### config.mk
export PLATFORM = asap7
export DESIGN_NAME = seq_serializer
export DESIGN_NICKNAME = d
export VERILOG_FILES = /design/src/rtl/seq_serializer.sv
export SDC_FILE = /design/constraint.sdc
export NUM_CORES = 1
export LEC_CHECK = 0
export BUFFER_PORTS_ARGS = -buffer_cell BUFx2_ASAP7_75t_R
export CAP_MARGIN = 40
export CELL_PAD_IN_SITES_DETAIL_PLACEMENT = 0
export CELL_PAD_IN_SITES_GLOBAL_PLACEMENT = 1
export CORE_MARGIN = 3
export CORE_UTILIZATION = 49
export CORNER = TC
export CTS_BUF_LIST = BUFx8_ASAP7_75t_R
export CTS_CLUSTER_DIAMETER = 25
export DETAILED_ROUTE_END_ITERATION = 16
export PLACE_DENSITY = 0.9
export RECOVER_POWER = 50
export SLEW_MARGIN = 40
export SYNTH_ARGS = -nofsm -noshare
export SYNTH_HDL_FRONTEND = slang
export SYNTH_SLANG_ARGS = --single-unit
### constraint.sdc
# times in ps, capacitances in fF
create_clock -name clk -period 260 [get_ports clk]
set_clock_uncertainty 20 [all_clocks]
set_input_delay 0 -clock clk [delete_from_list [all_inputs] [get_ports clk]]
set_output_delay 0 -clock clk [all_outputs]
set_load 2 [all_outputs]
### src/rtl/seq_serializer.sv
`default_nettype none
// ============================================================================
//  Module   : seq_serializer
//  Function : Parallel-to-serial front end for the two-sequence detector.
//             Accepts WIDTH-bit words over valid/ready, shifts them onto the
//             single-bit x stream with no gaps between back-to-back words,
//             and keeps one word queued in a hold buffer.
//  Revision : 1.0  initial release
// ============================================================================
module seq_serializer #(
  parameter int WIDTH     = 8,
  parameter int MSB_FIRST = 1,
  parameter int IDLE_BIT  = 0
) (
  input  logic             clk,
  input  logic             reset,
  input  logic [WIDTH-1:0] data_in,
  input  logic             data_valid,
  output logic             data_ready,
  output logic             x,
  output logic             x_valid,
  output logic             word_done,
  output logic             busy
);

  localparam int            CW     = $clog2(WIDTH);
  localparam logic [CW-1:0] c_last = CW'(WIDTH - 1);
  localparam logic [CW-1:0] c_one  = CW'(1);
  localparam logic          c_idle = (IDLE_BIT != 0);

  typedef enum logic [0:0] {
    ST_IDLE  = 1'b0,
    ST_SHIFT = 1'b1
  } state_t;

  state_t           r_state;
  logic [WIDTH-1:0] r_shift;
  logic [CW-1:0]    r_bit_cnt;
  logic [WIDTH-1:0] r_hold;
  logic             r_hold_full;
  logic             r_x;
  logic             r_x_valid;
  logic             r_word_done;

  logic             w_accept;
  logic [WIDTH-1:0] w_load_word;
  logic             w_load_first;
  logic [WIDTH-1:0] w_load_rest;
  logic             w_head;
  logic [WIDTH-1:0] w_shift_next;
  logic [CW-1:0]    w_cnt_inc;

  // The hold buffer is the only thing that can refuse a word, so ready is
  // purely a function of its flag and never loops back from data_valid.
  assign data_ready = ~r_hold_full;
  assign w_accept   = data_valid & ~r_hold_full;
  assign busy       = (r_state == ST_SHIFT) | r_hold_full;
  assign x          = r_x;
  assign x_valid    = r_x_valid;
  assign word_done  = r_word_done;
  assign w_cnt_inc  = r_bit_cnt + c_one;

  // A held word always has priority over the input port when a new word is
  // loaded; in IDLE the hold buffer is necessarily empty.
  assign w_load_word = r_hold_full ? r_hold : data_in;

  // Bit order: the first bit goes straight to x on load, and the shift
  // register keeps the remaining bits with the next one at its head.
  generate
    if (MSB_FIRST != 0) begin : g_msb_first
      assign w_load_first = w_load_word[WIDTH-1];
      assign w_load_rest  = {w_load_word[WIDTH-2:0], 1'b0};
      assign w_head       = r_shift[WIDTH-1];
      assign w_shift_next = {r_shift[WIDTH-2:0], 1'b0};
    end else begin : g_lsb_first
      assign w_load_first = w_load_word[0];
      assign w_load_rest  = {1'b0, w_load_word[WIDTH-1:1]};
      assign w_head       = r_shift[0];
      assign w_shift_next = {1'b0, r_shift[WIDTH-1:1]};
    end
  endgenerate

  // Control FSM, shifter, hold buffer and registered outputs.
  always_ff @(posedge clk or posedge reset) begin
    if (reset) begin
      r_state     <= ST_IDLE;
      r_shift     <= '0;
      r_bit_cnt   <= '0;
      r_hold      <= '0;
      r_hold_full <= 1'b0;
      r_x         <= c_idle;
      r_x_valid   <= 1'b0;
      r_word_done <= 1'b0;
    end else begin
      case (r_state)
        ST_IDLE: begin
          if (w_accept) begin
            r_shift     <= w_load_rest;
            r_x         <= w_load_first;
            r_x_valid   <= 1'b1;
            r_bit_cnt   <= '0;
            r_word_done <= 1'b0;
            r_state     <= ST_SHIFT;
          end
        end

        ST_SHIFT: begin
          if (r_bit_cnt != c_last) begin
            // Mid-word: advance one bit, queue an offered word in the hold.
            r_x         <= w_head;
            r_shift     <= w_shift_next;
            r_bit_cnt   <= w_cnt_inc;
            r_word_done <= (w_cnt_inc == c_last);
            if (w_accept) begin
              r_hold      <= data_in;
              r_hold_full <= 1'b1;
            end
          end else if (r_hold_full) begin
            // Last bit on x: the held word follows with no gap.
            r_shift     <= w_load_rest;
            r_x         <= w_load_first;
            r_bit_cnt   <= '0;
            r_word_done <= 1'b0;
            r_hold_full <= 1'b0;
          end else if (w_accept) begin
            // Last bit on x and a word arrives now: bypass the hold buffer.
            r_shift     <= w_load_rest;
            r_x         <= w_load_first;
            r_bit_cnt   <= '0;
            r_word_done <= 1'b0;
          end else begin
            r_x         <= c_idle;
            r_x_valid   <= 1'b0;
            r_bit_cnt   <= '0;
            r_word_done <= 1'b0;
            r_state     <= ST_IDLE;
          end
        end

        default: begin
          r_state <= ST_IDLE;
        end
      endcase
    end
  end

endmodule
`default_nettype wire

==> results of run 1 <==
==> what timing repair did <==
item | 4_1_cts | 5_1_grt
setup buffers | 0 | 0
setup endpoints to repair | 0 | 0
hold buffers | 20 | 0
endpoints found under the hold margin | 41 | 0
gates resized for setup | 0 | 0
==> placed cells by master (no fill, tap or decap) <==
master	synthesis	layout
BUFx3	0	12
INVx3	0	1
OR3x2	1	1
AOI22x1	1	1
OAI21x1	1	1
AO22x2	6	6
AO32x1	1	1
OA21x2	11	11
XNOR2x2	1	1
OR3x1	6	6
NAND2x1	5	5
AND2x2	5	5
DFFASRHQNx1	24	24
OAI22x1	6	6
TIEHIx1	1	24
AOI21x1	3	3
OR4x1	10	10
INVx2	0	1
BUFx8	0	3
OA31x2	1	1
INVx1	18	17
OA211x2	1	1
NOR3x2	1	1
NAND3x1	1	1
AO21x1	10	10
BUFx2	6	35
NOR2x1	3	3
AND3x2	1	1
AND3x1	6	6
==> per-layer routing <==
metal	up-vias	GRT usage (%)	share of wire (%)
M3	102	7.72	53
M7	-	0	0
M4	16	1.62	13
M5	2	0.851	2.5
M1	569	-	-
M6	0	0	0
M2	847	7.57	31
==> cell type report <==
| cell class | count | area (um^2) | share of cell area [%] |
|---|---|---|---|
| inverter | 18 | 0.802 | 3.17 |
| timing repair buffer | 47 | 3.60 | 14.3 |
| multi-input combinational | 81 | 8.84 | 35.0 |
| tap | 44 | 1.28 | 5.08 |
| tie | 24 | 1.05 | 4.15 |
| sequential | 24 | 9.10 | 36.0 |
| clock inverter | 1 | 0.0729 | 0.289 |
| clock buffer | 3 | 0.525 | 2.08 |
==> worst max-delay path by stage <==
stage,to,slack (ps)
6_report,r_shift[2],14
5_1_grt,r_shift[2],11
4_1_cts,r_shift[2],16
3_5_place_dp,r_shift[7],16
3_3_place_gp,r_shift[4],21
2_1_floorplan,r_shift[2],22
==> cell usage after synthesis, drive strengths merged <==
master,count
OA211,1
NAND3,1
BUF,10
OR3,7
TIEHI,1
DFFASRHQN,24
NOR2,3
INV,18
AOI21,3
AO32,1
AO22,6
OA31,1
OR4,10
AOI22,1
NOR3,1
OA21,11
AND3,7
OAI21,1
XNOR2,1
AND2,5
AO21,10
NAND2,5
OAI22,6
==> critical path, delay by kind of cell, from the launching register on <==
kind               cells  cell delay, ps
DFF                    1              87
and+or+nand+nor        1              71
AOI/OAI and AO/OA      2              49
==> flip-flops by register name, indices dropped and copies added, names as in the netlist <==
name	flops
x	1
word_done	1
r_hold_full	1
r_state	1
r_hold	8
r_shift	8
r_bit_cnt	3
x_valid	1
==> logic make-up (layout without fill, tap and decap cells) <==
logic type | after synthesis | in the layout | synth area share [%]
compound gates | 41 | 41 | 24.2
flops | 24 | 24 | 45.7
buf+inv | 28 | 69 | 9.67
xor+xnor | 1 | 1 | 0.806
other cells | 1 | 24 | 0.220
simple gates | 39 | 39 | 19.4
==> power groups by stage <==
stage	sequential [mW]	clock [mW]	combinational [mW]
floorplan	0.215	0	0.259
global placement	0.224	0	0.281
detailed placement	0.225	0	0.285
CTS	0.222	0.0779	0.292
global route	0.226	0.0825	0.306
finish	0.222	0.0783	0.293
==> through the flow <==
| step | util [%] | area (um^2) | hold WS [ps] |
|---|---|---|---|
| global placement | 61.8 | 23.2 | 24.4 |
| global route | 67.3 | 25.3 | 3.26 |
| CTS | 67.3 | 25.3 | 2.15 |
| floorplan | - | 20.9 | 6.11 |
| detailed placement | 61.8 | 23.2 | 8.42 |
| finish | 67.3 | 25.3 | 2.64 |
==> results.md, run 1 <==
- The wire length of the first global-routing pass is 718 um.
- The via count of the first global-routing pass is 1443.
- The worst pin sits at a relative slew slack of 65.9%.
- The TritonCTS clock tree is done.
- The vertical extent of the die is 12.4 um.
- In the final timing run, aggregate negative setup slack is 0 ps.
- The destination of the worst hold path is r_shift[4].
- In this run the tool buffered the top-level ports with 15 buffer cells.
- The pin count of the biggest net entering global routing is 25.
- The post-synthesis sequential area ratio is 45.7%.
- The number of buffers created by CTS is 3.
- The area of the core region is 37.5 um^2.
- The final count of hold timing violations is 0.
- For this run, the slowest stage of the critical path takes 87 ps.
- STA puts the critical path data arrival time at 256 ps.
- The HPWL after detailed placement is 308 um.
- After synthesis, the cell types taking the most area are DFFASRHQNx1, OA21x2, OR4x1.
- The internal power contribution is 0.373 mW.
- The number of warnings issued by yosys is 1.
- Clock tree synthesis found a total of 24 sinks.
- The placed instance count is 218.
- The critical path is of the reg -> reg type.
- Summed over all nets, wire length on M3 after detailed routing comes to 236 um.
- In the final layout, the share of cells above drive strength 1 is 40.4%.
- The later-pin clock latency in the skew report is 47 ps.
- Per report_power, the combinational group accounts for 49.4% of the total.
- The start point of the worst min-delay path is data_in[3].
- Counting I/O delays and the setup requirement, the final critical path takes 246 ps.
- The number of different library cells in the post-synthesis netlist is 27.
- The post-layout worst setup margin is 13.7 ps.
- The congestion estimate from routability-driven global placement came to 0.484.
- Measured along the x axis, the die boundary spans 12.4 um.
- The post-layout instance count excluding filler cells is 242.
- The maximum clock frequency is 4.06 GHz.
- The most area-hungry cell type in the Yosys netlist is DFFASRHQNx1.
- STA classifies the critical path endpoint as a flop.
- Setup repair after global routing left no endpoint under its margin.
- The net switching power figure is 0.220 mW.
- In this run the static leakage power is 17.2 nW.
- The largest individual stage delay along the critical path comes from the cell DFFASRHQNx1.
- The flow ran to the end, and the final reports show no timing, DRC or antenna violations.
- Dividing the detail-routed wire length by the instance count gives 1.84 um.
- Counting along the longest clock path gives a buffer depth of 2.
- The final critical-path share of the clock period is 94.7%.
- The synthesis-to-finish area growth is 27.0%.
- The hold-critical path depth is 5.
- Measured in cells, the most critical reg-to-reg path has a length of 3.
- The worst-case vdd ir drop is 6.57 mV.
- The total detailed-routing wirelength is 445 um.
- The part of the power in the clock network is 13.2%.
- For this block, wires on M2 add up to 140 um.
- The H-tree depth is 1.
- Averaged over all synthesized cells, the footprint is 0.149 um^2.
- Tracing the worst setup path back leads to its startpoint at r_bit_cnt[2].
- The slew at the pin closest to its max-slew limit is 109 ps.
- Registers are responsible for 37.4% of the overall power.
- The total power after layout is 0.593 mW.
- The count of fill cells added during filler insertion is 207.
- In the final design database the tool counted 210 nets.
- Walking the worst path, the cells encountered are OR4x1 -> OAI22x1 -> AO22x2.
- The launching element type of the critical path is a flop.
- Global routing consumed, over all layers together, 3.68% of the routing resources.
- Row generation in the floorplan step produced 22 rows.
- The area share of the leading cell type in the synthesized netlist is 45.7%.
- The number of cells produced by synthesis is 134.
- The detailed-route via count is 1536.
- The number of optimization iterations in the first detailed-route pass is 2.
- The net switching share of the total power is 37.1%.
- The tree is rooted in a BUFx8.
- The sum of overflow across all layers after global routing is 0.
- In the detailed route, the total length drawn on M4 is 56 um.
- The final max-slew violation count was 0.
- The count of state elements after synthesis is 24.
- The tool flagged a number of max-cap violations equal to 0.
- Summing every instance area after synthesis gives 19.9 um^2.
- The startpoint of the worst register-to-register path is r_bit_cnt[2].
- The die covers 153 um^2.
- The number of DRC markers in iteration 0 is 35.
- The number of nets with antenna violations after routing is 0.
- The end of the worst register-to-register path is r_shift[2].
- The effective utilization at floorplan is 53.0%.
- In this run the register-to-register setup slack is 14 ps.
- The maximum fanout along the worst path is 6.
- At the worst endpoint, the required time is 269 ps.
- The number of remaining DRC errors is 0.
- After clock tree synthesis, the clock-pin slew on the worst setup and hold paths is 18 ps.
- The worst min-delay path category is in -> reg.
- The count of final setup violators is 0.
- The power density over cell area is 23500 nW/um^2.
- The number of vias per cell is 6.35.
- The antenna cell count is 0.
- The pre-CTS setup slack is 15.9 ps.
- The number of primary I/O pins is 16.
Note: power is estimated with default switching activity, not from simulation.
==> run 2, diff against run 1 <==
--- a/config.mk
+++ b/config.mk
@@ -10,12 +10,11 @@
 export CELL_PAD_IN_SITES_DETAIL_PLACEMENT = 0
 export CELL_PAD_IN_SITES_GLOBAL_PLACEMENT = 1
 export CORE_MARGIN = 3
-export CORE_UTILIZATION = 49
+export CORE_UTILIZATION = 47
 export CORNER = TC
-export CTS_BUF_LIST = BUFx8_ASAP7_75t_R
 export CTS_CLUSTER_DIAMETER = 25
 export DETAILED_ROUTE_END_ITERATION = 16
-export PLACE_DENSITY = 0.9
+export PLACE_DENSITY = 0.87
 export RECOVER_POWER = 50
 export SLEW_MARGIN = 40
 export SYNTH_ARGS = -nofsm -noshare
==> results.md, run 2 (synthesis results as in run 1) <==
- The worst stage delay on the critical path is 93 ps (was 87 ps).
- The placement-stage cell area is 23.0 um^2 (was 23.2 um^2).
- The effective utilization at floorplan is 49.5% (was 53.0%).
- The sum of overflow across all layers after global routing is 0 (unchanged).
- The via count of the first global-routing pass was 1444 (was 1443).
- Unrepaired setup endpoints after global routing: false (unchanged).
- The number of remaining DRC errors is 0 (unchanged).
- The number of nets with antenna violations after routing was 0 (unchanged).
- The antenna cell count is 0 (unchanged).
- The accumulated negative setup slack came to 0 ps (unchanged).
- The wire length of the first global-routing pass was 708 um (was 718 um).
- Cell breakdown of the critical path: OR4x1 -> OAI22x1 -> AO22x2 (unchanged).
- The post-layout net count was 212 (was 210).
- The type of the worst setup path is reg -> reg (unchanged).
- The area of all placed cells without fillers is 25.0 um^2 (was 25.3 um^2).
- The library cell used as clock root buffer is BUFx2 (was BUFx8).
- The detailed-route via count came to 1510 (was 1536).
- The cell depth of the worst flop-to-flop path is 3 (unchanged).
- The number of buffers created by CTS is 3 (unchanged).
- The pin count of the biggest net entering global routing came to 25 (unchanged).
- The total detailed-routing wirelength is 426 um (was 445 um).
- The reg-to-reg setup timing slack came to 9 ps (was 14 ps).
- The data arrival time at the worst-slack endpoint is 266 ps (was 256 ps).
- The number of primary I/O pins came to 16 (unchanged).
- The number of maximum-capacitance constraint violations was 0 (unchanged).
- The detail-routed net length per standard cell is 1.74 um (was 1.84 um).
- The final critical-path share of the clock period is 96.5% (was 94.7%).
- The detailed-placement wirelength estimate is 307 um (was 308 um).
- The floorplan die area is 156 um^2 (was 153 um^2).
- The final-layout worst hold slack is 5.58 ps (was 2.64 ps).
- The area of the core region is 40.2 um^2 (was 37.5 um^2).
- The number of DRC markers in iteration 0 is 35 (unchanged).
- The leakage dissipation came to 16.5 nW (was 17.2 nW).
- The count of final setup violators was 0 (unchanged).
- The post-layout instance count excluding filler cells is 245 (was 242).
- The worst-case vdd ir drop is 5.83 mV (was 6.57 mV).
- The slew at the pin closest to its max-slew limit is 118 ps (was 109 ps).
- The startpoint of the worst register-to-register path was r_bit_cnt[2] (unchanged).
- The maximum clock frequency was 3.99 GHz (was 4.06 GHz).
- The final max-slew violation count is 0 (unchanged).
- The count of instances resized after the clock tree is built is 0 (unchanged).
- The later-pin clock latency in the skew report came to 50 ps (was 47 ps).
- The fraction of layout instances using a drive strength above 1 is 40.2% (was 40.4%).
- The count of buffers from port buffering came to 15 (unchanged).
- The vertical extent of the die is 12.5 um (was 12.4 um).
- The final count of hold timing violations is 0 (unchanged).
- Run status: completed (unchanged).
- The total setup buffers inserted after CTS is 0 (unchanged).
- The most common cell after layout, fill and taps aside is BUFx2 (unchanged).
- The count of fill cells added during filler insertion is 222 (was 207).
- The kind of end point of the critical path is a flop (unchanged).
- The row count is 23 (was 22).
- The power density over cell area is 22300 nW/um^2 (was 23500 nW/um^2).
- The worst min-delay path category is in -> reg (unchanged).
- The H-tree depth came to 1 (unchanged).
- The destination of the worst hold path is r_hold[3] (was r_shift[4]).
- The hold-critical path depth is 5 (unchanged).
- Largest registers: r_hold (8), r_shift (8), r_bit_cnt (3) (unchanged).
- The start point of the worst min-delay path is data_in[3] (unchanged).
- The launching element type of the critical path is a flop (unchanged).
- The clock transition at the registers of the reported paths was 40 ps (was 18 ps).
- The total track usage is 3.48% (was 3.68%).
- The number of vias per cell is 6.16 (was 6.35).
- Leading cell types in the layout, fill and taps excluded: BUFx2, DFFASRHQNx1, TIEHIx1 (unchanged).
- The hold buffer count at cts is 25 (was 20).
- The last weighted congestion value of the routability-driven placer is 0.476 (was 0.484).
- The horizontal die dimension came to 12.5 um (was 12.4 um).
- The slowest stage cell on the critical path is DFFASRHQNx1 (unchanged).
- The deepest clock path buffer count came to 2 (unchanged).
- The number of optimization iterations in the first detailed-route pass came to 2 (unchanged).
- The end of the worst register-to-register path is r_shift[7] (was r_shift[2]).
- The placed instance count is 217 (was 218).
- The worst-case headroom to the max-slew limit is 63.2% (was 65.9%).
- The total clock sinks is 24 (unchanged).
- The time the worst path needs with I/O delays and setup is 251 ps (was 246 ps).
- The maximum fanout along the worst path was 6 (unchanged).
- The data required time of the critical path is 275 ps (was 269 ps).
- The synthesis-to-finish area growth is 25.8% (was 27.0%).
- The TritonCTS clock tree is done (unchanged).
run 2: area by class of cell:
class | instances | area [um^2] | share of cell area, %
Multi-Input combinational cell | 81 | 8.84 | 35.3
Inverter | 18 | 0.787 | 3.15
Tie cell | 24 | 1.05 | 4.19
Timing Repair Buffer | 49 | 3.70 | 14.8
Tap cell | 46 | 1.34 | 5.36
Sequential cell | 24 | 9.10 | 36.3
Clock buffer | 3 | 0.219 | 0.874
run 2: through the flow:
stage | setup WS [ps] | util [%] | power [mW]
5_1_grt | 3.32 | 62.2 | 0.580
4_1_cts | 9.59 | 62.2 | 0.560
6_report | 9.16 | 62.2 | 0.559
3_3_place_gp | 21.6 | 57.1 | 0.500
3_5_place_dp | 14.7 | 57.2 | 0.507
2_1_floorplan | 22.3 | - | 0.474
run 2: critical path: cells and delay by family, from the launching register on:
| family | cells | cell delay, ps |
|---|---|---|
| compound gates | 2 | 51 |
| flops | 1 | 93 |
| simple gates | 1 | 72 |
run 2: per-layer routing:
layer  vias to the layer above  track usage (%)  wire, um
M7                           -                0         0
M6                           0                0         0
M5                           0             1.29        20
M4                          14             1.29        46
M3                          95             7.21       218
M2                         829             7.04       141
M1                         572                -         -
run 2: worst max-delay path by stage:
stage                 startpoint          to  slack, ps
finish              r_bit_cnt[2]  r_shift[7]          9
detailed placement  r_bit_cnt[2]  r_shift[7]         15
CTS                 r_bit_cnt[2]  r_shift[7]         10
floorplan            r_hold_full  r_shift[2]         22
global route        r_bit_cnt[2]  r_shift[5]          3
global placement    r_bit_cnt[2]  r_shift[1]         22
run 2: power by group:
group,internal (mW),switching [mW]
combinational,0.157,0.135
clock,0.0121,0.0324
sequential,0.175,0.0474
==> run 3, diff against run 2 <==
--- a/config.mk
+++ b/config.mk
@@ -5,16 +5,17 @@
 export SDC_FILE = /design/constraint.sdc
 export NUM_CORES = 1
 export LEC_CHECK = 0
+export ABC_AREA = 1
 export BUFFER_PORTS_ARGS = -buffer_cell BUFx2_ASAP7_75t_R
 export CAP_MARGIN = 40
 export CELL_PAD_IN_SITES_DETAIL_PLACEMENT = 0
 export CELL_PAD_IN_SITES_GLOBAL_PLACEMENT = 1
 export CORE_MARGIN = 3
-export CORE_UTILIZATION = 47
+export CORE_UTILIZATION = 48
 export CORNER = TC
 export CTS_CLUSTER_DIAMETER = 25
 export DETAILED_ROUTE_END_ITERATION = 16
-export PLACE_DENSITY = 0.87
+export PLACE_DENSITY = 0.88
 export RECOVER_POWER = 50
 export SLEW_MARGIN = 40
 export SYNTH_ARGS = -nofsm -noshare
==> results.md, run 3 <==
- The worst-case vdd ir drop was 5.00 mV (was 5.83 mV).
- The area of the core region was 51.6 um^2 (was 40.2 um^2).
- The number of DRC markers in iteration 0 is 39 (was 35).
- The routed length on M4 came to 38 um (was 46 um).
- The power density over cell area came to 19900 nW/um^2 (was 22300 nW/um^2).
- The via count of the first global-routing pass was 1735 (was 1444).
- The netlist area before placement is 26.2 um^2 (was 19.9 um^2).
- The post-layout net count is 291 (was 212).
- The count of fill cells added during filler insertion is 275 (was 222).
- The slew at the pin closest to its max-slew limit was 67.8 ps (was 118 ps).
- The number of optimization iterations in the first detailed-route pass was 3 (was 2).
- The data arrival time at the worst-slack endpoint is 272 ps (was 266 ps).
- Largest registers: r_hold (8), r_shift (8), r_bit_cnt (3) (unchanged).
- The count of buffers from port buffering is 15 (unchanged).
- The final max-slew violation count is 0 (unchanged).
- The post-layout instance count excluding filler cells is 331 (was 245).
- The total detailed-routing wirelength came to 496 um (was 426 um).
- The total clock sinks was 24 (unchanged).
- The floorplan die area came to 179 um^2 (was 156 um^2).
- The number of vias per cell came to 5.66 (was 6.16).
- The time the worst path needs with I/O delays and setup was 253 ps (was 251 ps).
- The vertical extent of the die was 13.4 um (was 12.5 um).
- Run status: complete, but fails checks (was completed).
- The most frequent cell after synthesis was NAND2x1 (was DFFASRHQNx1).
- The deepest clock path buffer count was 2 (unchanged).
- The number of cells produced by synthesis is 200 (was 134).
- The number of nets with antenna violations after routing came to 0 (unchanged).
- The detail-routed net length per standard cell is 1.50 um (was 1.74 um).
- The final core utilization came to 63.6% (was 62.2%).
- The post-synthesis sequential area ratio came to 34.7% (was 45.7%).
- The clock transition at the registers of the reported paths was 46 ps (was 40 ps).
- The post-synthesis async set-or-reset flop share is 100% (unchanged).
- The leakage dissipation is 21.8 nW (was 16.5 nW).
- The final count of hold timing violations came to 2 (was 0).
- The horizontal die dimension is 13.4 um (was 12.5 um).
- The total M3 wirelength after detailed routing is 250 um (was 218 um).
- The pin count of the biggest net entering global routing is 21 (was 25).
- The antenna cell count is 0 (unchanged).
- The detailed-placement wirelength estimate was 363 um (was 307 um).
- The H-tree depth is 1 (unchanged).
- Main area contributors after synthesis: DFFASRHQNx1, NAND2x1, NOR2x1 (was DFFASRHQNx1, OA21x2, OR4x1).
- The post-synthesis area per instance is 0.131 um^2 (was 0.149 um^2).
- The data required time of the critical path is 279 ps (was 275 ps).
- The pre-CTS setup slack is 17.1 ps (was 14.7 ps).
- The placement-stage cell area was 29.7 um^2 (was 23.0 um^2).
- The kind of end point of the critical path is a flop (unchanged).
- The number of maximum-capacitance constraint violations is 0 (unchanged).
- The sum of overflow across all layers after global routing is 0 (unchanged).
- The number of primary I/O pins is 16 (unchanged).
- The total area of multi-input combinational cells came to 14.4 um^2 (was 8.84 um^2).
- The reg-to-reg setup timing slack is 7 ps (was 9 ps).
- The predominant post-synthesis flop cell is DFFASRHQNx1 (unchanged).
- The last weighted congestion value of the routability-driven placer is 0.508 (was 0.476).
- The final-layout worst hold slack is -0.554 ps (was 5.58 ps).
- The number of remaining DRC errors came to 0 (unchanged).
- The type of the worst setup path is reg -> reg (unchanged).
- The total track usage is 3.54% (was 3.48%).
- The sum of routed wire segments on M2 is 197 um (was 141 um).
- The count of final setup violators is 0 (unchanged).
- The library cell used as clock root buffer is BUFx2 (unchanged).
- The count of state elements after synthesis is 24 (unchanged).
- The detailed-route via count is 1875 (was 1510).
- The area share of the leading cell type in the synthesized netlist was 34.7% (was 45.7%).
- The accumulated negative setup slack came to 0 ps (unchanged).
- The checks that failed: hold timing.
- The placed instance count came to 291 (was 217).
- The number of buffers created by CTS was 3 (unchanged).
- The area taken by flip-flops and latches is 9.10 um^2 (unchanged).
- The post-layout worst setup margin is 6.73 ps (was 9.16 ps).
- The final critical-path share of the clock period was 97.4% (was 96.5%).
- The synthesis-to-finish area growth came to 25.2% (was 25.8%).
- The maximum clock frequency is 3.95 GHz (was 3.99 GHz).
- The maximum fanout along the worst path is 20 (was 6).
- The total power after layout is 0.651 mW (was 0.559 mW).
- The later-pin clock latency in the skew report is 52 ps (was 50 ps).
- Top cell types by occurrence after synthesis: NAND2x1, NOR2x1, INVx1 (was DFFASRHQNx1, INVx1, OA21x2).
- Leading cell types in the layout, fill and taps excluded: BUFx2, NOR2x1, NAND2x1 (was BUFx2, DFFASRHQNx1, TIEHIx1).
- The number of warnings issued by yosys is 1 (unchanged).
- The fraction of layout instances using a drive strength above 1 is 27.6% (was 40.2%).
- The worst min-delay path category is in -> reg (unchanged).
- The wire length of the first global-routing pass is 844 um (was 708 um).
- The most common cell after layout, fill and taps aside is BUFx2 (unchanged).
- The most area-hungry cell type in the Yosys netlist is DFFASRHQNx1 (unchanged).
- The area of all placed cells without fillers is 32.8 um^2 (was 25.0 um^2).
- The worst-case headroom to the max-slew limit is 78.8% (was 63.2%).
- The number of different library cells in the post-synthesis netlist is 25 (was 27).
- The launching element type of the critical path is a flop (unchanged).
- The TritonCTS clock tree was done (unchanged).
- The row count is 26 (was 23).
- The effective utilization at floorplan is 50.8% (was 49.5%).
[run 3: logic make-up after synthesis]
group,after synthesis,synth area share [%]
compound gates,49,21.9
buf+inv,41,10.2
flops,24,34.7
other cells,1,0.167
simple gates,85,33.0
[run 3: cell type report]
type / count / area share [%]
repair buffers: 63 / 15.1
inverters: 30 / 4.36
tie cells: 24 / 3.20
clock inverters: 1 / 0.222
flip-flops and latches: 24 / 27.7
multi-input cells: 134 / 44.1
well taps: 52 / 4.62
clock buffers: 3 / 0.667
[run 3: worst max-delay path, cell delays in order, from the launching register on]
cell and delay [ps]:
DFFASRHQNx1 84, BUFx3 30, BUFx10 30, NAND2x2 18
NOR2x1 12, NAND2x1 21, NAND2x1 13, NAND2x1 11
[run 3: what timing repair did]
item,in CTS,in global routing
endpoints found under the hold margin,38,0
gates resized for setup,0,5
gates cloned,0,0
endpoints found under the setup margin,1,3
setup buffers,1,1
hold buffers,34,0
pin swaps,0,1
[run 3: final timing paths]
kind / from / endpoint / depth (start not counted)
max in group asynchronous: reset / r_hold[4] / 7
min reg2reg: r_shift[0] / r_shift[0] / 1
min in group asynchronous: reset / r_hold[6] / 7
max reg2reg: r_hold_full / x_valid / 7
max: r_hold_full / x_valid / 7
min: data_in[6] / r_hold[6] / 6
[run 3: power by group]
group	internal, mW	switching (mW)	total, mW
clock	0.0137	0.0368	0.0506
sequential	0.164	0.0355	0.199
combinational	0.158	0.244	0.401
total	0.335	0.316	0.651
[run 3: routing by layer]
metal	vias to the layer above	track usage, %	share of wire (%)
M1	768	-	-
M2	1036	8.19	40
M3	60	6.86	50
M4	11	1.26	7.7
M5	0	0.784	2.0
M6	0	0	0
M7	-	0	0
